`src/rtl/lcd_pkg.sv`:
```
// Shared definitions for the character-LCD refresh controller.
// Holds the HD44780 command bytes, the sequencer state encoding and the
// common timer width, plus the lookup for the power-up command list.
package lcd_pkg;

  // Wide enough for the longest wait (power-up idle and Clear Display).
  localparam int CNT_W = 20;

  localparam logic [7:0] CMD_FUNCSET = 8'h38; // 8-bit bus, 2 lines, 5x8 font
  localparam logic [7:0] CMD_DISPON  = 8'h0C; // display on, cursor off
  localparam logic [7:0] CMD_CLEAR   = 8'h01; // clear display (slow command)
  localparam logic [7:0] CMD_ENTRY   = 8'h06; // entry mode: increment
  localparam logic [7:0] CMD_LINE1   = 8'h80; // DDRAM address 0x00
  localparam logic [7:0] CMD_LINE2   = 8'hC0; // DDRAM address 0x40

  // Index of the final entry of the power-up command list.
  localparam logic [2:0] INIT_LAST = 3'd6;

  typedef enum logic [2:0] {
    PWR_WAIT,
    INIT,
    ADDR1,
    ADDR2,
    DATA
  } state_t;

  // Power-up command list: four function sets, display on, clear, entry mode.
  function automatic logic [7:0] init_cmd(input logic [2:0] step);
    case (step)
      3'd0, 3'd1, 3'd2, 3'd3: init_cmd = CMD_FUNCSET;
      3'd4:                   init_cmd = CMD_DISPON;
      3'd5:                   init_cmd = CMD_CLEAR;
      default:                init_cmd = CMD_ENTRY;
    endcase
  endfunction

endpackage

```
`src/rtl/lcd_bus_write.sv`:
```
// Purpose: one HD44780 write cycle - setup, E pulse, hold, then execution wait.
// Latency: E rises T_SETUP cycles after start; done is high in the last wait cycle.
// Backpressure: start is honoured only when idle or in the done cycle (back-to-back).
// Ports: start/rs/data_byte/is_clear request a write; lcd_rs/lcd_e/lcd_db drive the
// panel (all registered); done flags completion combinationally from the timer.
module lcd_bus_write import lcd_pkg::*; #(
  parameter int T_SETUP = 4,
  parameter int T_EPW   = 16,
  parameter int T_HOLD  = 4,
  parameter int T_EXEC  = 2500,
  parameter int T_CLEAR = 100000
) (
  input  logic       clk,
  input  logic       rst,
  input  logic       start,
  input  logic       rs,
  input  logic [7:0] data_byte,
  input  logic       is_clear,
  output logic       lcd_rs,
  output logic       lcd_e,
  output logic [7:0] lcd_db,
  output logic       done
);

  typedef enum logic [2:0] {B_IDLE, B_SETUP, B_PULSE, B_HOLD, B_WAIT} phase_t;

  phase_t           phase;
  logic [CNT_W-1:0] cnt;
  logic             clr;
  logic [CNT_W-1:0] wait_last;
  logic             load;

  assign wait_last = clr ? CNT_W'(T_CLEAR - 1) : CNT_W'(T_EXEC - 1);
  assign done      = (phase == B_WAIT) && (cnt == wait_last);
  // Accepting a new byte in the done cycle keeps consecutive commands gap-free.
  assign load      = start && ((phase == B_IDLE) || done);

  always_ff @(posedge clk or negedge rst) begin
    if (!rst) begin
      phase  <= B_IDLE;
      cnt    <= '0;
      clr    <= 1'b0;
      lcd_rs <= 1'b0;
      lcd_e  <= 1'b0;
      lcd_db <= '0;
    end else begin
      cnt <= cnt + CNT_W'(1);
      case (phase)
        B_IDLE: cnt <= '0;
        B_SETUP:
          if (cnt == CNT_W'(T_SETUP - 1)) begin
            lcd_e <= 1'b1;
            phase <= B_PULSE;
            cnt   <= '0;
          end
        B_PULSE:
          if (cnt == CNT_W'(T_EPW - 1)) begin
            lcd_e <= 1'b0;
            phase <= B_HOLD;
            cnt   <= '0;
          end
        B_HOLD:
          if (cnt == CNT_W'(T_HOLD - 1)) begin
            phase <= B_WAIT;
            cnt   <= '0;
          end
        B_WAIT:
          if (done) begin
            phase <= B_IDLE;
            cnt   <= '0;
          end
        default: phase <= B_IDLE;
      endcase
      // RS/DB only ever change here, i.e. never while E is high or holding.
      if (load) begin
        lcd_rs <= rs;
        lcd_db <= data_byte;
        clr    <= is_clear;
        phase  <= B_SETUP;
        cnt    <= '0;
      end
    end
  end

endmodule

```
`src/rtl/lcd_refresh_ctrl.sv`:
```
// Purpose: HD44780 16x2 power-up sequencer followed by continuous screen refresh.
// Latency: char_in is sampled FETCH_LAT cycles after index changes; no gap between frames.
// Backpressure: none; the panel timing is fixed and upstream must follow index.
// Ports: char_in is the registered byte for index; lcd_* drive the panel (write only);
// init_done stays high after power-up; frame_done pulses once after position 31.
module lcd_refresh_ctrl import lcd_pkg::*; #(
  parameter int T_PWRUP   = 750000,
  parameter int T_SETUP   = 4,
  parameter int T_EPW     = 16,
  parameter int T_HOLD    = 4,
  parameter int T_EXEC    = 2500,
  parameter int T_CLEAR   = 100000,
  parameter int FETCH_LAT = 2
) (
  input  logic       clk,
  input  logic       rst,
  input  logic [7:0] char_in,
  output logic [4:0] index,
  output logic       lcd_rs,
  output logic       lcd_rw,
  output logic       lcd_e,
  output logic [7:0] lcd_db,
  output logic       init_done,
  output logic       frame_done
);

  state_t           state;
  logic [CNT_W-1:0] cnt;
  logic [2:0]       step;
  logic             fetching;

  logic             start;
  logic             wr_rs;
  logic [7:0]       wr_byte;
  logic             wr_done;
  logic             pwr_last;
  logic             fetch_last;

  assign lcd_rw     = 1'b0;
  assign pwr_last   = (cnt == CNT_W'(T_PWRUP - 1));
  assign fetch_last = fetching && (cnt == CNT_W'(FETCH_LAT - 1));

  // Each state's command is launched on the cycle that enters it, so the state
  // means "this command is in flight" and no bus cycle is lost between bytes.
  always_comb begin
    start   = 1'b0;
    wr_rs   = 1'b0;
    wr_byte = CMD_FUNCSET;
    case (state)
      PWR_WAIT: start = pwr_last;
      INIT:
        if (wr_done) begin
          start   = 1'b1;
          wr_byte = (step == INIT_LAST) ? CMD_LINE1 : init_cmd(step + 3'd1);
        end
      DATA:
        if (fetch_last) begin
          start   = 1'b1;
          wr_rs   = 1'b1;
          wr_byte = char_in;
        end else if (wr_done && (index == 5'd15)) begin
          start   = 1'b1;
          wr_byte = CMD_LINE2;
        end else if (wr_done && (index == 5'd31)) begin
          start   = 1'b1;
          wr_byte = CMD_LINE1;
        end
      default: ;
    endcase
  end

  always_ff @(posedge clk or negedge rst) begin
    if (!rst) begin
      state      <= PWR_WAIT;
      cnt        <= '0;
      step       <= '0;
      fetching   <= 1'b0;
      index      <= '0;
      init_done  <= 1'b0;
      frame_done <= 1'b0;
    end else begin
      frame_done <= 1'b0;
      case (state)
        PWR_WAIT:
          if (pwr_last) begin
            state <= INIT;
            step  <= '0;
            cnt   <= '0;
          end else begin
            cnt <= cnt + CNT_W'(1);
          end
        INIT:
          if (wr_done) begin
            if (step == INIT_LAST) begin
              init_done <= 1'b1;
              index     <= '0;
              state     <= ADDR1;
            end else begin
              step <= step + 3'd1;
            end
          end
        ADDR1, ADDR2:
          if (wr_done) begin
            state    <= DATA;
            fetching <= 1'b1;
            cnt      <= '0;
          end
        DATA:
          if (fetching) begin
            // Give the upstream register FETCH_LAT cycles to follow index.
            if (fetch_last) begin
              fetching <= 1'b0;
              cnt      <= '0;
            end else begin
              cnt <= cnt + CNT_W'(1);
            end
          end else if (wr_done) begin
            if (index == 5'd15) begin
              index <= 5'd16;
              state <= ADDR2;
            end else if (index == 5'd31) begin
              index      <= '0;
              frame_done <= 1'b1;
              state      <= ADDR1;
            end else begin
              index    <= index + 5'd1;
              fetching <= 1'b1;
              cnt      <= '0;
            end
          end
        default: state <= PWR_WAIT;
      endcase
    end
  end

  lcd_bus_write #(
    .T_SETUP (T_SETUP),
    .T_EPW   (T_EPW),
    .T_HOLD  (T_HOLD),
    .T_EXEC  (T_EXEC),
    .T_CLEAR (T_CLEAR)
  ) u_bus (
    .clk       (clk),
    .rst       (rst),
    .start     (start),
    .rs        (wr_rs),
    .data_byte (wr_byte),
    .is_clear  (!wr_rs && (wr_byte == CMD_CLEAR)),
    .lcd_rs    (lcd_rs),
    .lcd_e     (lcd_e),
    .lcd_db    (lcd_db),
    .done      (wr_done)
  );

endmodule

```
`config.mk`:
```
export PLATFORM = ihp-sg13g2
export DESIGN_NAME = lcd_refresh_ctrl
export DESIGN_NICKNAME = d
export VERILOG_FILES = /design/src/rtl/lcd_pkg.sv /design/src/rtl/lcd_bus_write.sv /design/src/rtl/lcd_refresh_ctrl.sv
export SDC_FILE = /design/constraint.sdc
export NUM_CORES = 1
export LEC_CHECK = 0
export BUFFER_PORTS_ARGS = -buffer_cell sg13g2_buf_2
export CAP_MARGIN = 20
export CORE_MARGIN = 30
export CORE_UTILIZATION = 65
export CTS_CLUSTER_DIAMETER = 120
export DETAILED_ROUTE_END_ITERATION = 10
export PLACE_DENSITY = 0.87
export REMOVE_ABC_BUFFERS = 1
export SYNTH_ARGS = -nofsm -noshare
export SYNTH_HDL_FRONTEND = slang
export SYNTH_SLANG_ARGS = --single-unit
```
`constraint.sdc`:
```
create_clock -name clk -period 2.86 [get_ports clk]
set_clock_uncertainty 0.2 [all_clocks]
set_input_delay 0.143 -clock clk [delete_from_list [all_inputs] [get_ports clk]]
set_output_delay 0.143 -clock clk [all_outputs]
set_load 0.02 [all_outputs]
```
`ihp-sg13g2_excerpts/config.mk`:
```
# Excerpt of ihp-sg13g2/config.mk
# The design's config.mk overrides what is set with ?=.
export DONT_USE_CELLS += \
sg13g2_lgcp_1 \
sg13g2_sighold \
sg13g2_slgcp_1 \
sg13g2_dfrbp_2
export CORE_MARGIN ?= 17.5
export PLACE_DENSITY ?= 0.65
export MIN_ROUTING_LAYER    ?= Metal2
export MAX_ROUTING_LAYER    ?= Metal5
```
`ihp-sg13g2_excerpts/tech.lef`:
```
# Excerpt of ihp-sg13g2/lef/sg13g2_tech.lef
LAYER Metal1
  TYPE ROUTING ;
  DIRECTION HORIZONTAL ;
  PITCH 0.42 ;
  WIDTH 0.16 ;
END Metal1
LAYER Metal2
  TYPE ROUTING ;
  DIRECTION VERTICAL ;
  PITCH 0.48 ;
  WIDTH 0.20 ;
END Metal2
LAYER Metal3
  TYPE ROUTING ;
  DIRECTION HORIZONTAL ;
  PITCH 0.42 ;
  WIDTH 0.20 ;
END Metal3
LAYER Metal4
  TYPE ROUTING ;
  DIRECTION VERTICAL ;
  PITCH 0.48 ;
  WIDTH 0.20 ;
END Metal4
LAYER Metal5
  TYPE ROUTING ;
  DIRECTION HORIZONTAL ;
  PITCH 0.42 ;
  WIDTH 0.20 ;
END Metal5
# Excerpt of ihp-sg13g2/lef/sg13g2_stdcell.lef
SITE CoreSite
  CLASS CORE ;
  SIZE 0.48 BY 3.78 ;
END CoreSite
```
`ihp-sg13g2_excerpts/setRC.tcl`:
```
# Excerpt of ihp-sg13g2/setRC.tcl
# Resistance in kohm and capacitance in pF, per um of wire. Final timing uses extracted values instead.
set_layer_rc -layer Metal2 -resistance 2.53519E-03 -capacitance 1.69121E-04
set_layer_rc -layer Metal3 -resistance 1.54329E-03 -capacitance 1.82832E-04
set_layer_rc -layer Metal4 -resistance 6.31424E-04 -capacitance 1.66454E-04
set_layer_rc -layer Metal5 -resistance 6.84051E-04 -capacitance 8.57431E-05
set_wire_rc -signal -resistance 2.07259E-03 -capacitance 1.73072E-04
set_wire_rc -clock -resistance 2.48603E-03 -capacitance 1.44812E-04
```
`ihp-sg13g2_excerpts/cells.lib`:
```
/* An excerpt, not the whole library; the values are those that the flow read. It holds, for a
   selection of cell families, the type with the most total area after synthesis of the first run.
   It also covers part of the worst setup path after synthesis of the first run. Some of that path's
   arcs have their delay table, with only the index points near the path's slews and loads. Where
   several tables fit an arc's edges, the slowest sets its delay; tables that set no delay on this
   path are left out. Further tables are examples, with their first few index points only.
   Everything else is left out. */
/* ihp-sg13g2/lib/sg13g2_stdcell_typ_1p20V_25C.lib */
library (sg13g2_stdcell_typ_1p20V_25C) {
  delay_model : table_lookup;
  capacitive_load_unit (1,pf);
  leakage_power_unit : "1pW";
  time_unit : "1ns";
  voltage_unit : "1V";
  nom_temperature : 25;
  nom_voltage : 1.2;
  operating_conditions (sg13g2_stdcell_typ_1p20V_25C) {
    process : 1;
    temperature : 25;
    voltage : 1.2;
  }
  power_lut_template (POWER_7x7ds1) {
    variable_1 : input_transition_time;
    variable_2 : total_output_net_capacitance;
  }
  lu_table_template (TIMING_DELAY_7x7ds1) {
    variable_1 : input_net_transition;
    variable_2 : total_output_net_capacitance;
  }
  power_lut_template (passive_POWER_7x1ds1) {
    variable_1 : input_transition_time;
  }
  cell (sg13g2_a22oi_1) {
    area : 10.8486;
    pin (Y) {
      direction : "output";
      function : "!((A1*A2)+(B1*B2))";
      max_capacitance : 0.3;
      timing () {
        related_pin : "B2";
        timing_sense : negative_unate;
        timing_type : combinational;
        when : "(A1 * !A2)";
        cell_rise (TIMING_DELAY_7x7ds1) {
          index_1 ("0.0186, 0.0966");
          index_2 ("0.001, 0.0234, 0.039");
          values ( \
            "0.0488768, 0.181292, 0.271338", \
            "0.0767183, 0.216653, 0.307048" \
          );
        }
      }
    }
    pin (A1) {
      direction : "input";
      capacitance : 0.00310361;
    }
    pin (A2) {
      direction : "input";
      capacitance : 0.00309569;
    }
    pin (B1) {
      direction : "input";
      capacitance : 0.00303787;
    }
    pin (B2) {
      direction : "input";
      capacitance : 0.00301539;
    }
  }
  cell (sg13g2_and4_1) {
    area : 14.5152;
    pin (X) {
      direction : "output";
      function : "(A*B*C*D)";
      max_capacitance : 0.3;
      timing () {
        related_pin : "D";
        timing_sense : positive_unate;
        timing_type : combinational;
        cell_rise (TIMING_DELAY_7x7ds1) {
          index_1 ("0.0966, 0.174, 0.3294");
          index_2 ("0.001, 0.0234");
          values ( \
            "0.167619, 0.250848", \
            "0.188147, 0.272422", \
            "0.219707, 0.306693" \
          );
        }
      }
    }
    pin (A) {
      direction : "input";
      capacitance : 0.00236977;
    }
    pin (B) {
      direction : "input";
      capacitance : 0.00249579;
    }
    pin (C) {
      direction : "input";
      capacitance : 0.00249119;
    }
    pin (D) {
      direction : "input";
      capacitance : 0.00249915;
    }
  }
  cell (sg13g2_buf_2) {
    area : 9.072;
    pin (X) {
      direction : "output";
      function : "A";
      max_capacitance : 0.6;
      timing () {
        related_pin : "A";
        timing_sense : positive_unate;
        timing_type : combinational;
        cell_rise (TIMING_DELAY_7x7ds1) {
          index_1 ("0.0186, 0.0966");
          index_2 ("0.001, 0.0468, 0.078");
          values ( \
            "0.0560683, 0.126202, 0.169967", \
            "0.0935084, 0.164723, 0.20844" \
          );
        }
      }
    }
    pin (A) {
      direction : "input";
      capacitance : 0.00261926;
    }
  }
  cell (sg13g2_dfrbpq_1) {
    area : 48.9888;
    cell_leakage_power : 510.516;
    pin (Q) {
      direction : "output";
      function : "IQ";
      max_capacitance : 0.3;
      timing () {
        related_pin : "CLK";
        timing_sense : non_unate;
        timing_type : rising_edge;
        cell_rise (TIMING_DELAY_7x7ds1) {
          index_1 ("0.0186, 0.0966");
          index_2 ("0.001, 0.0234");
          values ( \
            "0.156312, 0.221556", \
            "0.193883, 0.259702" \
          );
        }
      }
    }
    pin (CLK) {
      direction : "input";
      capacitance : 0.00276968;
      internal_power () {
        rise_power (passive_POWER_7x1ds1) {
          index_1 ("0.0186, 0.0966, 0.174");
          values ( \
            "0.0110468, 0.0106605, 0.0106869" \
          );
        }
      }
    }
    pin (D) {
      direction : "input";
      capacitance : 0.00141962;
    }
    pin (RESET_B) {
      direction : "input";
      capacitance : 0.00508666;
    }
    ff (IQ,IQN) {
      clear : "RESET_B'";
      clocked_on : "CLK";
      next_state : "D";
    }
  }
  cell (sg13g2_nor2_1) {
    area : 7.2576;
    cell_leakage_power : 82.9235;
    pin (Y) {
      direction : "output";
      function : "!(A+B)";
      max_capacitance : 0.3;
      timing () {
        related_pin : "A";
        timing_sense : negative_unate;
        timing_type : combinational;
        cell_fall (TIMING_DELAY_7x7ds1) {
          index_1 ("0.0186, 0.0966");
          index_2 ("0.001, 0.0234");
          values ( \
            "0.025147, 0.0766595", \
            "0.0514367, 0.123247" \
          );
        }
      }
    }
    pin (A) {
      direction : "input";
      capacitance : 0.00304068;
    }
    pin (B) {
      direction : "input";
      capacitance : 0.00291906;
    }
  }
  cell (sg13g2_o21ai_1) {
    area : 9.072;
    cell_leakage_power : 126.64;
    pin (Y) {
      direction : "output";
      function : "!((A1+A2)*B1)";
      max_capacitance : 0.3;
      internal_power () {
        related_pin : "B1";
        rise_power (POWER_7x7ds1) {
          index_1 ("0.0186, 0.0966, 0.174");
          index_2 ("0.001, 0.0234");
          values ( \
            "0.00172614, 0.00224959", \
            "0.00156982, 0.00200902", \
            "0.00172095, 0.00186158" \
          );
        }
      }
    }
    pin (A1) {
      direction : "input";
      capacitance : 0.00337155;
    }
    pin (A2) {
      direction : "input";
      capacitance : 0.0033406;
    }
    pin (B1) {
      direction : "input";
      capacitance : 0.00320963;
    }
  }
}
```
### After elaboration in Yosys (flattened, before gate mapping)

Cells that the tools add are included.

| word-level totals | value |
|---|---|
| flip-flop bits (word level) | 68 |
| input port bits | 10 |
| output and inout bits | 18 |
| logic and storage cells | 153 |

| cells by class | value |
|---|---|
| add/sub/neg operators | 4 |
| equal/unequal tests | 40 |
| muxes and demuxes | 69 |
| reductions and logical operators | 27 |

Operators by type and width:

| operator | count |
|---|---|
| 20-bit two-way mux | 11 |
| 20-bit case mux with 4 select lines | 1 |
| 20-bit case mux with 3 select lines | 1 |
| 3-bit two-way mux | 16 |
| 20-bit by 1-bit adder with 20-bit output, second input constant | 2 |
| 8-bit two-way mux | 5 |
| 5-bit two-way mux | 6 |
| 20-bit by 1-bit == test with 1-bit output, second input constant | 1 |
| 20-bit by 2-bit == test with 1-bit output, second input constant | 1 |
| 20-bit == test | 1 |
| 20-bit == test, second input constant | 1 |
| 20-bit by 4-bit == test with 1-bit output, second input constant | 1 |
| 1-bit two-way mux | 19 |
| 3-bit by 2-bit == test with 1-bit output, second input constant | 6 |
| 6-bit case mux with 3 select lines | 1 |
| 17-bit two-way mux | 1 |
| 8-bit case mux with 2 select lines | 1 |
| 3-bit == test, second input constant | 5 |
| 3-bit case mux with 5 select lines | 1 |
| 5-bit AND reduction | 3 |
| 2-bit by 1-bit != test with 1-bit output, second input constant | 6 |
| 3-bit by 1-bit != test with 1-bit output, second input constant | 4 |
| 3-bit case mux with 4 select lines | 1 |
| 5-bit case mux with 2 select lines | 1 |
| 24 further kinds | 44 |

### Logic depth before layout (Yosys ltp)

Gate-level depths: netlist of the first run.

| logic depth | value |
|---|---|
| word-level depth | 11 |
| mapped depth | 10 |
| gate-level depth less buffers | 6 |

### Cells and area by module

A second synthesis of the first run with hierarchy kept.

| unflattened totals | value |
|---|---|
| cell total of the unflattened synthesis | 413 |
| area total of the unflattened synthesis | 6881.8 sq um |

By module, submodules not included:

| module | instances | cells an instance | area an instance (sq um) | sequential area each (sq um) |
|---|---|---|---|---|
| lcd_refresh_ctrl | 1 | 252 | 3820.9 | 1665.6 |
| lcd_bus_write | 1 | 161 | 3060.9 | 1665.6 |

### Worst setup path before layout of the first run

No wires, ideal clock.

| timing path | value |
|---|---|
| kind | register -> register |
| from | register cnt[2] |
| to | register u_bus.lcd_db[2] |
| setup time | 0.122 ns |
| arrival | 1.330 ns |
| required time | 2.538 ns |
| setup slack | 1.208 ns |
| cell stages (with the launch flop) | 10 |
| buffers on the path | 3 |
| period minus slack after synthesis | 1.652 ns |
| cell sequence | dfrbpq_1 > nand4_1 > buf_2 > nor4_2 > and4_1 > buf_2 > nor2_1 > a22oi_1 > buf_8 > mux2_1 |

| between the ends | value |
|---|---|
| word-level cells in the longest chain between the ends | 5 |
| elaborated cells between the ends (all ways) | 8 |
| those cells by class | eq/ne: 2; mux: 4; reduce/logical: 2 |

RTL lines:

| item | line | text |
|---|---|---|
| start, declared | lcd_refresh_ctrl.sv:28 | `logic [CNT_W-1:0] cnt;` |
| start signal, assigned | lcd_refresh_ctrl.sv:90 | `cnt <= cnt + CNT_W'(1);` |
| start signal, assigned | lcd_refresh_ctrl.sv:115 | `cnt <= cnt + CNT_W'(1);` |
| 20-bit by 1-bit == test with 1-bit output | lcd_refresh_ctrl.sv:41 | `assign fetch_last = fetching && (cnt == CNT_W'(FETCH_LAT - 1));` |
| 1-bit logical AND | lcd_refresh_ctrl.sv:41 |  |
| 1-bit two-way mux | lcd_refresh_ctrl.sv:57 | `if (fetch_last) begin` |
| 1-bit case mux with 3 select lines | lcd_refresh_ctrl.sv:49 | `case (state)` |
| 1-bit logical AND | lcd_bus_write.sv:36 | `assign load = start && ((phase == B_IDLE) \|\| done);` |
| end signal, assigned | lcd_bus_write.sv:77 | `lcd_db <= data_byte;` |
| end, declared | lcd_bus_write.sv:21 | `output logic [7:0] lcd_db,` |

Several ways; a longest one is shown, not always the timed one.
A chain may end at the register's enable or synchronous reset.

### Worst setup path in the final report of the first run

| timing path | value |
|---|---|
| from | register cnt[2] |
| to | register u_bus.lcd_db[7] |

The elaborated chain is that of the path after synthesis.

### Use of the excerpt's cells after synthesis of the first run

Cells by type:

| cell | count | area (sq um) |
|---|---|---|
| dfrbpq_1 | 68 | 3331.2 |
| o21ai_1 | 46 | 417.3 |
| nor2_1 | 45 | 326.6 |
| buf_2 | 19 | 172.4 |
| a22oi_1 | 14 | 151.9 |
| and4_1 | 10 | 145.2 |
| types not in the excerpt (29) | 280 | 2810.5 |
| all cells | 482 | 7355.0 |

### Cell delays on the worst setup path before layout of the first run

No wires, ideal clock.

| launch | value |
|---|---|
| kind | register -> register |
| launch clock arrival | 0.0000 ns |

Arcs:

| cell | pins | edges | input transition (ns) | fanout | load (pF) | cell delay (ns) |
|---|---|---|---|---|---|---|
| dfrbpq_1 | CLK -> Q | rise -> rise | 0.0000 | 6 | 0.0174 | 0.1952 |
| nand4_1 | D -> Y | rise -> fall | 0.0803 | 1 | 0.0026 | 0.1161 |
| buf_2 | A -> X | fall -> fall | 0.0745 | 5 | 0.0194 | 0.1121 |
| nor4_2 | A -> Y | fall -> rise | 0.0437 | 4 | 0.0112 | 0.1805 |
| and4_1 | D -> X | rise -> rise | 0.1605 | 1 | 0.0027 | 0.1908 |
| buf_2 | A -> X | rise -> rise | 0.0387 | 5 | 0.0152 | 0.0875 |
| nor2_1 | A -> Y | rise -> fall | 0.0432 | 1 | 0.0030 | 0.0385 |
| a22oi_1 | B2 -> Y | fall -> rise | 0.0359 | 2 | 0.0138 | 0.1317 |
| buf_8 | A -> X | rise -> rise | 0.1557 | 10 | 0.0419 | 0.1290 |
| mux2_1 | S -> X | rise -> fall | 0.0400 | 1 | 0.0014 | 0.1490 |

| at the end point | value |
|---|---|
| arrival | 1.3304 ns |
| required time | 2.5379 ns |
| setup slack | 1.2076 ns |

==> report_table.html, run 1 <==
<table>
<tr><th>Metric</th><th>Value</th></tr>
<tr><th colspan="2">Status</th></tr>
<tr><td>Result of the run</td><td>complete, but fails checks</td></tr>
<tr><td>Violations in the final reports</td><td>hold timing, fanout limit</td></tr>
<tr><th colspan="2">Detailed routing</th></tr>
<tr><td>Number of vias after detailed routing</td><td>~3600</td></tr>
<tr><td>DR DRC count</td><td>0</td></tr>
<tr><td>Length of routed Metal3 wiring</td><td>6.38 mm</td></tr>
<tr><td>Post-DRT Antenna Nets</td><td>0</td></tr>
<tr><td>Wire length per cell</td><td>26.2 µm</td></tr>
<tr><td>Violation count after the first detailed-route iteration</td><td>327</td></tr>
<tr><td>Avg Vias per Cell</td><td>between 6 and 7</td></tr>
<tr><td>Length of routed wiring on Metal2</td><td>around 7 mm</td></tr>
<tr><td>WL Metal4</td><td>587 µm</td></tr>
<tr><td>Post-Route WL</td><td>13.9 mm</td></tr>
<tr><td>Number of iterations in the first detailed-routing pass</td><td>4</td></tr>
<tr><th colspan="2">Clock tree</th></tr>
<tr><td>CTS H-tree depth</td><td>4</td></tr>
<tr><td>Clock buffers created by TritonCTS</td><td>17</td></tr>
<tr><td>Clock slew at the register clock pins of the worst setup and hold paths</td><td>0.03 ns</td></tr>
<tr><td>TritonCTS Sinks</td><td>68</td></tr>
<tr><td>CTS tree</td><td>done</td></tr>
<tr><td>Clk Latency, worst-skew pair</td><td>0.34 ns</td></tr>
<tr><td>Deepest clock path buffer count</td><td>2</td></tr>
<tr><td>Clock tree root buffer cell</td><td>sg13g2_buf_4</td></tr>
<tr><th colspan="2">Synth</th></tr>
<tr><td>Prevailing post-synth register cell</td><td>sg13g2_dfrbpq_1</td></tr>
<tr><td>Flops &amp; latches, synth</td><td>roughly 70</td></tr>
<tr><td>Post-synthesis cell count</td><td>482</td></tr>
<tr><td>Syn Area/Cell</td><td>15.3 µm²</td></tr>
<tr><td>Number of distinct standard cells referenced by the synthesized netlist</td><td>35</td></tr>
<tr><td>Post-synthesis cell area</td><td>7360 µm²</td></tr>
<tr><td>Yosys Warn Count</td><td>1</td></tr>
<tr><td>Sequential fraction of the synthesis area</td><td>between 40% and 50%</td></tr>
<tr><th colspan="2">STA</th></tr>
<tr><td>Least-Margin Pin Slew</td><td>just over 0.4 ns</td></tr>
<tr><td>Accumulated negative setup slack</td><td>0 ns</td></tr>
<tr><td>Max-fanout violation count</td><td>1</td></tr>
<tr><td>Headroom to the max-slew limit</td><td>83.7%</td></tr>
<tr><td>Count of final max-slew check failures</td><td>0</td></tr>
<tr><td>Worst Hold Slack</td><td>-0.000416 ns</td></tr>
<tr><td>Count of final hold-check violations</td><td>1</td></tr>
<tr><td>Setup repair after global routing missed its margin</td><td>no</td></tr>
<tr><td>Crit path time final</td><td>2.11 ns</td></tr>
<tr><td>Final worst path period share</td><td>between 70% and 80%</td></tr>
<tr><td>Fmax</td><td>473 MHz</td></tr>
<tr><td>Total setup violations reported at the end of the flow</td><td>0</td></tr>
<tr><th colspan="2">Layout</th></tr>
<tr><td>Combined area of the multi-input logic cells</td><td>roughly 3500 µm²</td></tr>
<tr><td>Inserted Diodes</td><td>0</td></tr>
<tr><td>Layout filler cell count</td><td>roughly 500</td></tr>
<tr><td>Highest-count cells in the layout ignoring fill and taps</td><td>sg13g2_dfrbpq_1, sg13g2_o21ai_1, sg13g2_nor2_1, sg13g2_nand2_1, sg13g2_inv_1</td></tr>
<tr><td>Final net count</td><td>532</td></tr>
<tr><td>Final standard cell count with taps included and fillers excluded</td><td>about 530</td></tr>
<tr><td>Synth-to-Final Area Change</td><td>8.78%</td></tr>
<tr><td>Commonest non-fill, non-tap cell in the layout</td><td>sg13g2_dfrbpq_1</td></tr>
<tr><td>Combined flip-flop and latch cell area</td><td>3330 µm²</td></tr>
<tr><td>Share of cells above drive strength 1</td><td>between 10% and 20%</td></tr>
<tr><th colspan="2">Floorplan</th></tr>
<tr><td>Width of the chip</td><td>166 µm</td></tr>
<tr><td>Area of the core region</td><td>11200 µm²</td></tr>
<tr><td>Number of placement rows</td><td>28</td></tr>
<tr><td>Floorplan die area</td><td>27700 µm²</td></tr>
<tr><td>Starting Density</td><td>roughly two thirds</td></tr>
<tr><td>I/O pin count</td><td>28</td></tr>
<tr><td>Y dimension of the die</td><td>166 µm</td></tr>
<tr><td>Tap cell instance count</td><td>0</td></tr>
<tr><th colspan="2">Critical path</th></tr>
<tr><td>Critical path type</td><td>reg -&gt; reg</td></tr>
<tr><td>Worst EP arrival</td><td>~2.1 ns</td></tr>
<tr><td>CP Launch Type</td><td>flip-flop</td></tr>
<tr><td>Cell-by-cell trace of the critical path</td><td>nand4_1 &gt; nor4_2 &gt; and4_1 &gt; nor2_1 &gt; a22oi_1 &gt; buf_1 &gt; mux2_2</td></tr>
<tr><td>Largest stage delay, worst path</td><td>between 0.3 and 0.4 ns</td></tr>
<tr><td>Critical-path maximum fanout</td><td>8</td></tr>
<tr><td>Dominant delay contributor by cell family on the critical path</td><td>simple AND/OR/NAND/NOR gates</td></tr>
<tr><td>Number of buffer and inverter stages on the critical path</td><td>1</td></tr>
<tr><td>Crit. End Element</td><td>flip-flop</td></tr>
<tr><td>Required @ worst endpoint</td><td>~2.9 ns</td></tr>
<tr><td>Slowest stage cell, crit path</td><td>sg13g2_nand4_1</td></tr>
<tr><th colspan="2">Placed design</th></tr>
<tr><td>Number of input and output port buffers inserted</td><td>26</td></tr>
<tr><td>HPWL after DPL</td><td>between 10 and 15 mm</td></tr>
<tr><td>Placed cells</td><td>495</td></tr>
<tr><td>Final GP Congestion</td><td>0.528</td></tr>
<tr><th colspan="2">Power and ir drop</th></tr>
<tr><td>Leakage Power</td><td>249 nW</td></tr>
<tr><td>Power density relative to cell area</td><td>~250 nW/µm²</td></tr>
<tr><td>Total power</td><td>0.00201 W</td></tr>
<tr><td>Worst vdd ir</td><td>2.55 mV</td></tr>
<tr><th colspan="2">Global route</th></tr>
<tr><td>Vias in the first global route</td><td>about 3500</td></tr>
<tr><td>Total routing resource utilization after global routing</td><td>6.87%</td></tr>
<tr><td>Maximum number of pins on one net before global-route repair</td><td>17</td></tr>
<tr><td>Global-route wire length before repair</td><td>about 22 mm</td></tr>
<tr><td>Total gr overflow</td><td>0</td></tr>
<tr><td>Antenna violations before repair</td><td>0</td></tr>
<tr><th colspan="2">Hold path</th></tr>
<tr><td>Min-Delay Path Class</td><td>in -&gt; async</td></tr>
<tr><th colspan="2">Run</th></tr>
<tr><td>Max-capacitance violation count</td><td>0</td></tr>
</table>
-- logic make-up after synthesis --
group	after synthesis	synth area share (%)
multiplexers	7	1.75
AND/OR/NAND/NOR	228	29.4
flip-flops	68	45.3
XOR/XNOR	21	4.14
buffers and inverters	62	6.66
AO/OA/AOI/OAI	95	12.6
other	1	0.0987
-- layer usage --
layer,part of all wire [%],GRT usage [%],up-vias
Metal1,-,-,1814
Metal2,50,16.9,1682
Metal3,46,11.0,113
Metal4,4.2,0.303,2
Metal5,0.036,0,-
-- what timing repair did --
action,in CTS,in global routing
endpoints found under the hold margin,8,0
hold buffers,8,0
setup buffers,0,0
gates resized for setup,0,0
-- power breakdown --
part	total, W	switching (W)	internal (W)
Sequential	0.00128	0	0.00128
Clock	0.000709	0.000275	0.000434
Combinational	0.0000278	0.0000162	0.0000115
Total	0.00201	0.000291	0.00172
-- final timing paths --
kind	start	to	slack [ns]	cells after the start
min	rst	cnt[14]$_DFFE_PN0P_	-0.0004	2
min reg2reg	init_done$_DFFE_PN0P_	init_done$_DFFE_PN0P_	0.09	1
max reg2reg	cnt[2]$_DFFE_PN0P_	u_bus.lcd_db[7]$_DFFE_PN0P_	0.75	7
max in group asynchronous	rst	u_bus.cnt[6]$_DFF_PN0_	1.90	4
max	cnt[2]$_DFFE_PN0P_	u_bus.lcd_db[7]$_DFFE_PN0P_	0.75	7
min in group clk	init_done$_DFFE_PN0P_	init_done$_DFFE_PN0P_	0.09	1
-- registers in the layout, indices dropped and copies added, names as in the netlist --
register and cells:
u_bus.lcd_db 8, step 3, index 5, fetching 1, u_bus.lcd_e 1, u_bus.cnt 20, init_done 1, u_bus.clr 1
u_bus.lcd_rs 1, cnt 20, state 3, u_bus.phase 3, frame_done 1
-- synthesized netlist by cell type (all sizes together), types with 3 or more instances --
cell type	instances	area, µm²
and2	24	218
nor2b	7	63.5
or4	5	72.6
nand4	18	196
a21o	9	114
xor2	12	174
and3	6	76.2
inv	24	131
nor2	47	348
buf	38	359
mux2	7	129
o21ai	46	417
nand3b	3	38.1
dfrbpq	68	3330
xnor2	9	131
or2	11	102
nor3	13	132
a22oi	14	152
nand2b	6	54.4
nand3	22	200
nand2	41	308
nor4	14	196
a21oi	24	218
and4	10	145
-- cell type report --
cell class,instances,area share [%]
Inverter,24,1.63
Clock inverter,12,0.816
Multi-Input combinational cell,351,44.1
Clock buffer,17,4.90
Tie cell,1,0.0907
Timing Repair Buffer,59,6.85
Sequential cell,68,41.6
-- metrics by stage --
stage	util (%)	instance area [µm²]	setup slack (ns)
floorplan	-	7000	0.899
global placement	66.0	7410	0.862
detailed placement	66.0	7410	0.779
CTS	71.3	8000	0.759
global route	71.3	8000	0.611
finish	71.3	8000	0.746
(Power assumes the default switching activity.)
==> inputs of run 2 (changes only) <==
Settings changed: CORE_UTILIZATION 65 to 55, PLACE_DENSITY 0.87 to 0.78.
Clock period 2.86 ns to 1.89 ns, I/O delays scaled along.
==> report_table.html, run 2 (synthesis results as in run 1) <==
<table>
<tr><th>Metric</th><th>Value</th></tr>
<tr><th colspan="2">Status</th></tr>
<tr><td>Result of the run</td><td>complete, but fails checks</td></tr>
<tr><td>Violations in the final reports</td><td>fanout limit</td></tr>
<tr><th colspan="2">Power and ir drop</th></tr>
<tr><td>Power density relative to cell area</td><td>372 nW/µm² (+48%)</td></tr>
<tr><td>Leakage Power</td><td>350 nW (+41%)</td></tr>
<tr><td>Worst vdd ir</td><td>6.54 mV (+160%)</td></tr>
<tr><th colspan="2">Global route</th></tr>
<tr><td>Total routing resource utilization after global routing</td><td>6.21% (-0.66 points)</td></tr>
<tr><td>Vias in the first global route</td><td>3646 (+3.6%)</td></tr>
<tr><td>Antenna violations before repair</td><td>0 (unchanged)</td></tr>
<tr><td>Maximum number of pins on one net before global-route repair</td><td>17 (unchanged)</td></tr>
<tr><td>Global-route wire length before repair</td><td>22.4 mm (+0.32%)</td></tr>
<tr><td>Total gr overflow</td><td>0 (unchanged)</td></tr>
<tr><th colspan="2">Detailed routing</th></tr>
<tr><td>Violation count after the first detailed-route iteration</td><td>215 (-34%)</td></tr>
<tr><td>Number of iterations in the first detailed-routing pass</td><td>4 (unchanged)</td></tr>
<tr><td>Post-Route WL</td><td>13.7 mm (-1.6%)</td></tr>
<tr><td>Wire length per cell</td><td>25.0 µm (-4.7%)</td></tr>
<tr><td>Avg Vias per Cell</td><td>6.62 (-2.4%)</td></tr>
<tr><td>Post-DRT Antenna Nets</td><td>0 (unchanged)</td></tr>
<tr><td>Number of vias after detailed routing</td><td>3636 (+0.69%)</td></tr>
<tr><td>DR DRC count</td><td>0 (unchanged)</td></tr>
<tr><th colspan="2">Layout</th></tr>
<tr><td>Share of the core filled with cells in the final layout</td><td>62.5% (-8.8 points)</td></tr>
<tr><td>Share of cells above drive strength 1</td><td>11.1% (+0.58 points)</td></tr>
<tr><td>Synth-to-Final Area Change</td><td>11.0%</td></tr>
<tr><td>Final standard cell count with taps included and fillers excluded</td><td>549 (+3.2%)</td></tr>
<tr><td>Final net count</td><td>549 (+3.2%)</td></tr>
<tr><td>Inserted Diodes</td><td>0 (unchanged)</td></tr>
<tr><td>Highest-count cells in the layout ignoring fill and taps</td><td>sg13g2_dfrbpq_1, sg13g2_o21ai_1, sg13g2_nor2_1, sg13g2_nand2_1, sg13g2_buf_1</td></tr>
<tr><td>Largest registers</td><td>cnt (20), u_bus.cnt (20), u_bus.lcd_db (8)</td></tr>
<tr><td>Final non-filler cell area</td><td>8170 µm² (+2.1%)</td></tr>
<tr><td>Commonest non-fill, non-tap cell in the layout</td><td>sg13g2_dfrbpq_1</td></tr>
<tr><th colspan="2">Clock tree</th></tr>
<tr><td>Clock tree root buffer cell</td><td>sg13g2_buf_4</td></tr>
<tr><td>TritonCTS Sinks</td><td>68 (unchanged)</td></tr>
<tr><td>Deepest clock path buffer count</td><td>2 (unchanged)</td></tr>
<tr><td>Clock slew at the register clock pins of the worst setup and hold paths</td><td>0.03 ns (about the same)</td></tr>
<tr><td>Clock buffers created by TritonCTS</td><td>17 (unchanged)</td></tr>
<tr><td>Clk Latency, worst-skew pair</td><td>0.34 ns (about the same)</td></tr>
<tr><td>CTS tree</td><td>done</td></tr>
<tr><td>CTS H-tree depth</td><td>4 (unchanged)</td></tr>
<tr><th colspan="2">Floorplan</th></tr>
<tr><td>Area of the core region</td><td>13100 µm² (+16%)</td></tr>
<tr><td>Number of placement rows</td><td>30 (+7.1%)</td></tr>
<tr><td>I/O pin count</td><td>28 (unchanged)</td></tr>
<tr><td>Width of the chip</td><td>176 µm (+5.6%)</td></tr>
<tr><td>Floorplan die area</td><td>30900 µm² (+11%)</td></tr>
<tr><td>Starting Density</td><td>56.3% (-9.2 points)</td></tr>
<tr><td>Tap cell instance count</td><td>0 (unchanged)</td></tr>
<tr><td>Y dimension of the die</td><td>176 µm (+5.6%)</td></tr>
<tr><th colspan="2">Critical path</th></tr>
<tr><td>Crit. End Element</td><td>flip-flop</td></tr>
<tr><td>Largest stage delay, worst path</td><td>0.25 ns (-0.06 ns)</td></tr>
<tr><td>Critical path type</td><td>reg -&gt; reg</td></tr>
<tr><td>Required @ worst endpoint</td><td>1.89 ns (-0.99 ns)</td></tr>
<tr><td>CP Launch Type</td><td>flip-flop</td></tr>
<tr><td>Critical-path maximum fanout</td><td>7 (-1)</td></tr>
<tr><td>Cell-by-cell trace of the critical path</td><td>or4_1 &gt; nor4_2 &gt; and3_1 &gt; a21o_1 &gt; nand2_2 &gt; o21ai_1</td></tr>
<tr><td>Number of buffer and inverter stages on the critical path</td><td>0 (-1)</td></tr>
<tr><td>Slowest stage cell, crit path</td><td>sg13g2_a21o_1</td></tr>
<tr><td>Dominant delay contributor by cell family on the critical path</td><td>simple AND/OR/NAND/NOR gates</td></tr>
<tr><td>Worst EP arrival</td><td>1.78 ns (-0.35 ns)</td></tr>
<tr><th colspan="2">STA</th></tr>
<tr><td>Fmax</td><td>562 MHz (+19%)</td></tr>
<tr><td>Count of final hold-check violations</td><td>0 (-1)</td></tr>
<tr><td>Crit path time final</td><td>1.78 ns (-0.334 ns)</td></tr>
<tr><td>Count of final max-slew check failures</td><td>0 (unchanged)</td></tr>
<tr><td>Least-Margin Pin Slew</td><td>0.298 ns (-0.110 ns)</td></tr>
<tr><td>Accumulated negative setup slack</td><td>0 ns (unchanged)</td></tr>
<tr><td>Worst Hold Slack</td><td>0.0885 ns (+0.0889 ns)</td></tr>
<tr><td>Headroom to the max-slew limit</td><td>88.1% (+4.4 points)</td></tr>
<tr><td>Total setup violations reported at the end of the flow</td><td>0 (unchanged)</td></tr>
<tr><td>Setup repair after global routing missed its margin</td><td>no</td></tr>
<tr><td>Max-fanout violation count</td><td>1 (unchanged)</td></tr>
<tr><td>Final worst path period share</td><td>94.2% (+20 points)</td></tr>
<tr><th colspan="2">Placed design</th></tr>
<tr><td>Number of input and output port buffers inserted</td><td>26 (unchanged)</td></tr>
<tr><td>Final GP Congestion</td><td>0.524 (-0.85%)</td></tr>
<tr><td>Post-placement cell area</td><td>7540 µm² (+1.6%)</td></tr>
<tr><td>HPWL after DPL</td><td>10.4 mm (+0.99%)</td></tr>
<tr><td>Placed cells</td><td>509 (+2.8%)</td></tr>
<tr><th colspan="2">Run</th></tr>
<tr><td>Max-capacitance violation count</td><td>0 (unchanged)</td></tr>
<tr><th colspan="2">Hold path</th></tr>
<tr><td>Min-Delay Path Class</td><td>reg -&gt; reg</td></tr>
</table>
run 2: cell count changes in the layout (fill, tap and decap cells not counted), sizes merged:
cell         delta
dlygate4sd3     +1
buf            +16
run 2: timing repair:
action | in CTS | in global routing
hold endpoints to repair | 17 | 0
setup endpoints to repair | 0 | 4
setup buffers | 0 | 2
gates resized for setup | 0 | 1
hold buffers | 9 | 0
run 2: worst reg2reg max path, stage delays in order, from the launching register on:
cell and delay, ns:
sg13g2_dfrbpq_1 0.20, sg13g2_or4_1 0.22, sg13g2_nor4_2 0.23, sg13g2_and3_1 0.22, sg13g2_a21o_1 0.25, sg13g2_nand2_2 0.19, sg13g2_o21ai_1 0.13
run 2: metal layers:
layer	global-route usage [%]	share of wire [%]	wire, µm	vias up
Metal1	-	-	-	1850
Metal2	14.5	48	6520	1667
Metal3	10.6	48	6540	115
Metal4	0.115	4.5	613	4
Metal5	0	0.24	33	-
run 2: final timing paths:
| kind | to | cells past startpoint | startpoint | slack (ns) |
|---|---|---|---|---|
| setup / recovery | cnt[12]$_DFFE_PN0P_ | 6 | u_bus.cnt[5]$_DFF_PN0_ | 0.11 |
| hold / removal | init_done$_DFFE_PN0P_ | 1 | init_done$_DFFE_PN0P_ | 0.09 |
| setup reg to reg | cnt[12]$_DFFE_PN0P_ | 6 | u_bus.cnt[5]$_DFF_PN0_ | 0.11 |
| hold reg to reg | init_done$_DFFE_PN0P_ | 1 | init_done$_DFFE_PN0P_ | 0.09 |
| max in group asynchronous | cnt[10]$_DFFE_PN0P_ | 4 | rst | 0.81 |
| min in group asynchronous | u_bus.cnt[4]$_DFF_PN0_ | 2 | rst | 0.14 |
run 2: cell type report:
cell class | count | area, µm²
timing repair buffer | 76 | 708
sequential | 68 | 3330
clock buffer | 17 | 392
clock inverter | 12 | 65.3
fill | 662 | 4900
tie | 1 | 7.26
inverter | 24 | 131
multi-input combinational | 351 | 3530
run 2: where the power goes:
group | switching [W] | total [W] | internal (W)
Clock | 0.000412 | 0.00107 | 0.000657
Combinational | 0.0000235 | 0.0000418 | 0.0000182
Sequential | 0 | 0.00193 | 0.00193
Total | 0.000435 | 0.00304 | 0.00260
run 2: through the flow:
stage / worst slack [ns] / total power (W)
finish: 0.109 / 0.00304
global route: 0.0104 / 0.00312
CTS: 0.104 / 0.00306
detailed placement: 0.122 / 0.00198
global placement: 0.176 / 0.00198
floorplan: -0.0713 / 0.00195
==> inputs of run 3 (changes only) <==
Settings changed: BUFFER_PORTS_ARGS -buffer_cell sg13g2_buf_2 to -buffer_cell sg13g2_buf_4.
==> report_table.html, run 3 (synthesis results as in run 1) <==
<table>
<tr><th>Metric</th><th>Value</th></tr>
<tr><th colspan="2">Critical path</th></tr>
<tr><td>CP Launch Type</td><td>flip-flop</td></tr>
<tr><td>Largest stage delay, worst path</td><td>0.24 ns (about the same)</td></tr>
<tr><td>Critical path type</td><td>reg -&gt; reg</td></tr>
<tr><td>Cell-by-cell trace of the critical path</td><td>nor3_1 &gt; nand4_1 &gt; nor3_1 &gt; buf_1 &gt; buf_1 &gt; nor4_1 &gt; a21oi_1 &gt; mux2_1</td></tr>
<tr><td>Worst EP arrival</td><td>1.81 ns (+0.03 ns)</td></tr>
<tr><td>Slowest stage cell, crit path</td><td>sg13g2_dfrbpq_1</td></tr>
<tr><td>Critical-path maximum fanout</td><td>7 (unchanged)</td></tr>
<tr><td>Crit. End Element</td><td>flip-flop</td></tr>
<tr><td>Worst-case reg-to-reg path depth</td><td>8 (+2)</td></tr>
<tr><td>Required @ worst endpoint</td><td>1.91 ns (+0.02 ns)</td></tr>
<tr><th colspan="2">Global route</th></tr>
<tr><td>Global-route wire length before repair</td><td>22.7 mm (+1.5%)</td></tr>
<tr><td>Maximum number of pins on one net before global-route repair</td><td>17 (unchanged)</td></tr>
<tr><td>Total gr overflow</td><td>0 (unchanged)</td></tr>
<tr><td>Vias in the first global route</td><td>3647 (+0.027%)</td></tr>
<tr><td>Total routing resource utilization after global routing</td><td>6.30% (+0.098 points)</td></tr>
<tr><td>Antenna violations before repair</td><td>0 (unchanged)</td></tr>
<tr><th colspan="2">STA</th></tr>
<tr><td>Least-Margin Pin Slew</td><td>0.345 ns (+0.0466 ns)</td></tr>
<tr><td>Worst-case setup margin in the final layout</td><td>0.0987 ns (-0.0108 ns)</td></tr>
<tr><td>Final worst path period share</td><td>94.8% (+0.57 points)</td></tr>
<tr><td>Count of final max-slew check failures</td><td>0 (unchanged)</td></tr>
<tr><td>Fmax</td><td>558 MHz (-0.60%)</td></tr>
<tr><td>Setup repair after global routing missed its margin</td><td>no</td></tr>
<tr><td>Total setup violations reported at the end of the flow</td><td>0 (unchanged)</td></tr>
<tr><td>Crit path time final</td><td>1.79 ns (+0.0108 ns)</td></tr>
<tr><td>Count of final hold-check violations</td><td>0 (unchanged)</td></tr>
<tr><td>Max-fanout violation count</td><td>1 (unchanged)</td></tr>
<tr><td>Headroom to the max-slew limit</td><td>86.3% (-1.9 points)</td></tr>
<tr><th colspan="2">Run</th></tr>
<tr><td>Max-capacitance violation count</td><td>0 (unchanged)</td></tr>
<tr><th colspan="2">Floorplan</th></tr>
<tr><td>Tap cell instance count</td><td>0 (unchanged)</td></tr>
<tr><td>Starting Density</td><td>56.3% (unchanged)</td></tr>
<tr><td>Floorplan die area</td><td>30900 µm² (unchanged)</td></tr>
<tr><td>Area of the core region</td><td>13100 µm² (unchanged)</td></tr>
<tr><td>I/O pin count</td><td>28 (unchanged)</td></tr>
<tr><td>Number of placement rows</td><td>30 (unchanged)</td></tr>
<tr><td>Width of the chip</td><td>176 µm (unchanged)</td></tr>
<tr><td>Y dimension of the die</td><td>176 µm (unchanged)</td></tr>
<tr><th colspan="2">Detailed routing</th></tr>
<tr><td>Number of iterations in the first detailed-routing pass</td><td>4 (unchanged)</td></tr>
<tr><td>WL Metal4</td><td>586 µm (-4.4%)</td></tr>
<tr><td>Post-DRT Antenna Nets</td><td>0 (unchanged)</td></tr>
<tr><td>Avg Vias per Cell</td><td>6.68 (+0.79%)</td></tr>
<tr><td>Violation count after the first detailed-route iteration</td><td>132 (-39%)</td></tr>
<tr><td>Length of routed wiring on Metal2</td><td>6.72 mm (+3.0%)</td></tr>
<tr><td>Post-Route WL</td><td>13.9 mm (+1.3%)</td></tr>
<tr><td>Length of routed Metal3 wiring</td><td>6.58 mm (+0.61%)</td></tr>
<tr><td>Wire length per cell</td><td>25.4 µm (+1.5%)</td></tr>
<tr><td>DR DRC count</td><td>0 (unchanged)</td></tr>
<tr><td>Number of vias after detailed routing</td><td>3658 (+0.61%)</td></tr>
<tr><th colspan="2">Clock tree</th></tr>
<tr><td>TritonCTS Sinks</td><td>68 (unchanged)</td></tr>
<tr><td>Clock tree root buffer cell</td><td>sg13g2_buf_4</td></tr>
<tr><td>CTS tree</td><td>done</td></tr>
<tr><td>Clock slew at the register clock pins of the worst setup and hold paths</td><td>0.03 ns (about the same)</td></tr>
<tr><td>Clk Latency, worst-skew pair</td><td>0.34 ns (about the same)</td></tr>
<tr><td>Clock buffers created by TritonCTS</td><td>17 (unchanged)</td></tr>
<tr><td>Deepest clock path buffer count</td><td>2 (unchanged)</td></tr>
<tr><td>Setup repair bufs after CTS</td><td>0 (unchanged)</td></tr>
<tr><td>CTS H-tree depth</td><td>4 (unchanged)</td></tr>
<tr><th colspan="2">Hold path</th></tr>
<tr><td>Min-Delay Path Class</td><td>reg -&gt; reg</td></tr>
<tr><td>Worst hold path depth</td><td>1 (unchanged)</td></tr>
<tr><th colspan="2">Placed design</th></tr>
<tr><td>Number of input and output port buffers inserted</td><td>26 (unchanged)</td></tr>
<tr><td>HPWL after DPL</td><td>10.7 mm (+2.6%)</td></tr>
<tr><td>Post-placement worst setup slack</td><td>0.0957 ns (-0.0258 ns)</td></tr>
<tr><td>Final GP Congestion</td><td>0.519 (-1.0%)</td></tr>
<tr><td>Placed cells</td><td>510 (+0.20%)</td></tr>
<tr><th colspan="2">Layout</th></tr>
<tr><td>Final standard cell count with taps included and fillers excluded</td><td>548 (-0.18%)</td></tr>
<tr><td>Largest registers</td><td>cnt (20), u_bus.cnt (20), u_bus.lcd_db (8)</td></tr>
<tr><td>Share of the core filled with cells in the final layout</td><td>63.3% (+0.82 points)</td></tr>
<tr><td>Highest-count cells in the layout ignoring fill and taps</td><td>sg13g2_dfrbpq_1, sg13g2_o21ai_1, sg13g2_nor2_1, sg13g2_nand2_1, sg13g2_buf_1</td></tr>
<tr><td>Synth-to-Final Area Change</td><td>12.5%</td></tr>
<tr><td>Inserted Diodes</td><td>0 (unchanged)</td></tr>
<tr><td>Share of cells above drive strength 1</td><td>10.8% (-0.34 points)</td></tr>
<tr><td>Final net count</td><td>548 (-0.18%)</td></tr>
<tr><td>Commonest non-fill, non-tap cell in the layout</td><td>sg13g2_dfrbpq_1</td></tr>
<tr><th colspan="2">Power and ir drop</th></tr>
<tr><td>Leakage Power</td><td>347 nW (-0.90%)</td></tr>
<tr><td>Power density relative to cell area</td><td>369 nW/µm² (-0.88%)</td></tr>
<tr><td>Worst vdd ir</td><td>4.32 mV (-34%)</td></tr>
<tr><th colspan="2">Status</th></tr>
<tr><td>Result of the run</td><td>complete, but fails checks</td></tr>
<tr><td>Violations in the final reports</td><td>fanout limit</td></tr>
</table>
-- run 3: cell count changes in the layout (fill, tap and decap cells not counted), sizes merged --
cell,previous run,this run
buf,84,83
-- run 3: cell type report --
type	count	area, µm²
Tie cell	1	7.26
Inverter	24	131
Fill cell	658	4790
Sequential cell	68	3330
Timing Repair Buffer	75	818
Multi-Input combinational cell	351	3530
Clock inverter	12	65.3
Clock buffer	17	392
-- run 3: stage by stage --
stage / hold WS [ns] / total power (W) / TNS [ns] / area [µm²]
detailed placement: 0.0862 / 0.00199 / 0 / 7670
CTS: 0.0969 / 0.00307 / 0 / 8270
floorplan: -0.00849 / 0.00195 / -0.314 / 7000
global route: 0.110 / 0.00313 / 0 / 8270
global placement: 0.0764 / 0.00199 / 0 / 7670
finish: 0.0926 / 0.00305 / 0 / 8270
-- run 3: where the power goes --
part | switching [W] | internal (W) | total, W
logic | 0.0000251 | 0.0000231 | 0.0000483
clock network | 0.000417 | 0.000657 | 0.00107
registers | 0 | 0.00193 | 0.00193
-- run 3: critical path: cells and delay by family (launching register included) --
kind / cells / cell delay [ns]
and+or+nand+nor: 4 / 0.73
buffers and inverters: 2 / 0.32
DFF: 1 / 0.24
muxes: 1 / 0.10
AOI/OAI and AO/OA: 1 / 0.07
-- run 3: path summary, 6_finish.rpt --
path	start	to	slack, ns
worst min register to register	u_bus.cnt[0]$_DFF_PN0_	u_bus.cnt[0]$_DFF_PN0_	0.09
worst min-delay path	u_bus.cnt[0]$_DFF_PN0_	u_bus.cnt[0]$_DFF_PN0_	0.09
max in group asynchronous	rst	cnt[14]$_DFFE_PN0P_	0.84
worst max-delay path	cnt[4]$_DFFE_PN0P_	u_bus.lcd_db[4]$_DFFE_PN0P_	0.1
min in group asynchronous	rst	u_bus.cnt[12]$_DFF_PN0_	0.13
worst max register to register	cnt[4]$_DFFE_PN0P_	u_bus.lcd_db[4]$_DFFE_PN0P_	0.1
-- run 3: timing repair --
item,in CTS,in global routing
setup endpoints to repair,0,5
resized for setup,0,1
endpoints found under the hold margin,25,0
hold buffers,9,0
-- run 3: routing by layer --
layer,track usage [%],part of all wire [%],vias up
Metal1,-,-,1848
Metal2,15.0,48,1686
Metal3,10.6,47,122
Metal4,0.130,4.2,2
Metal5,0,0.058,-
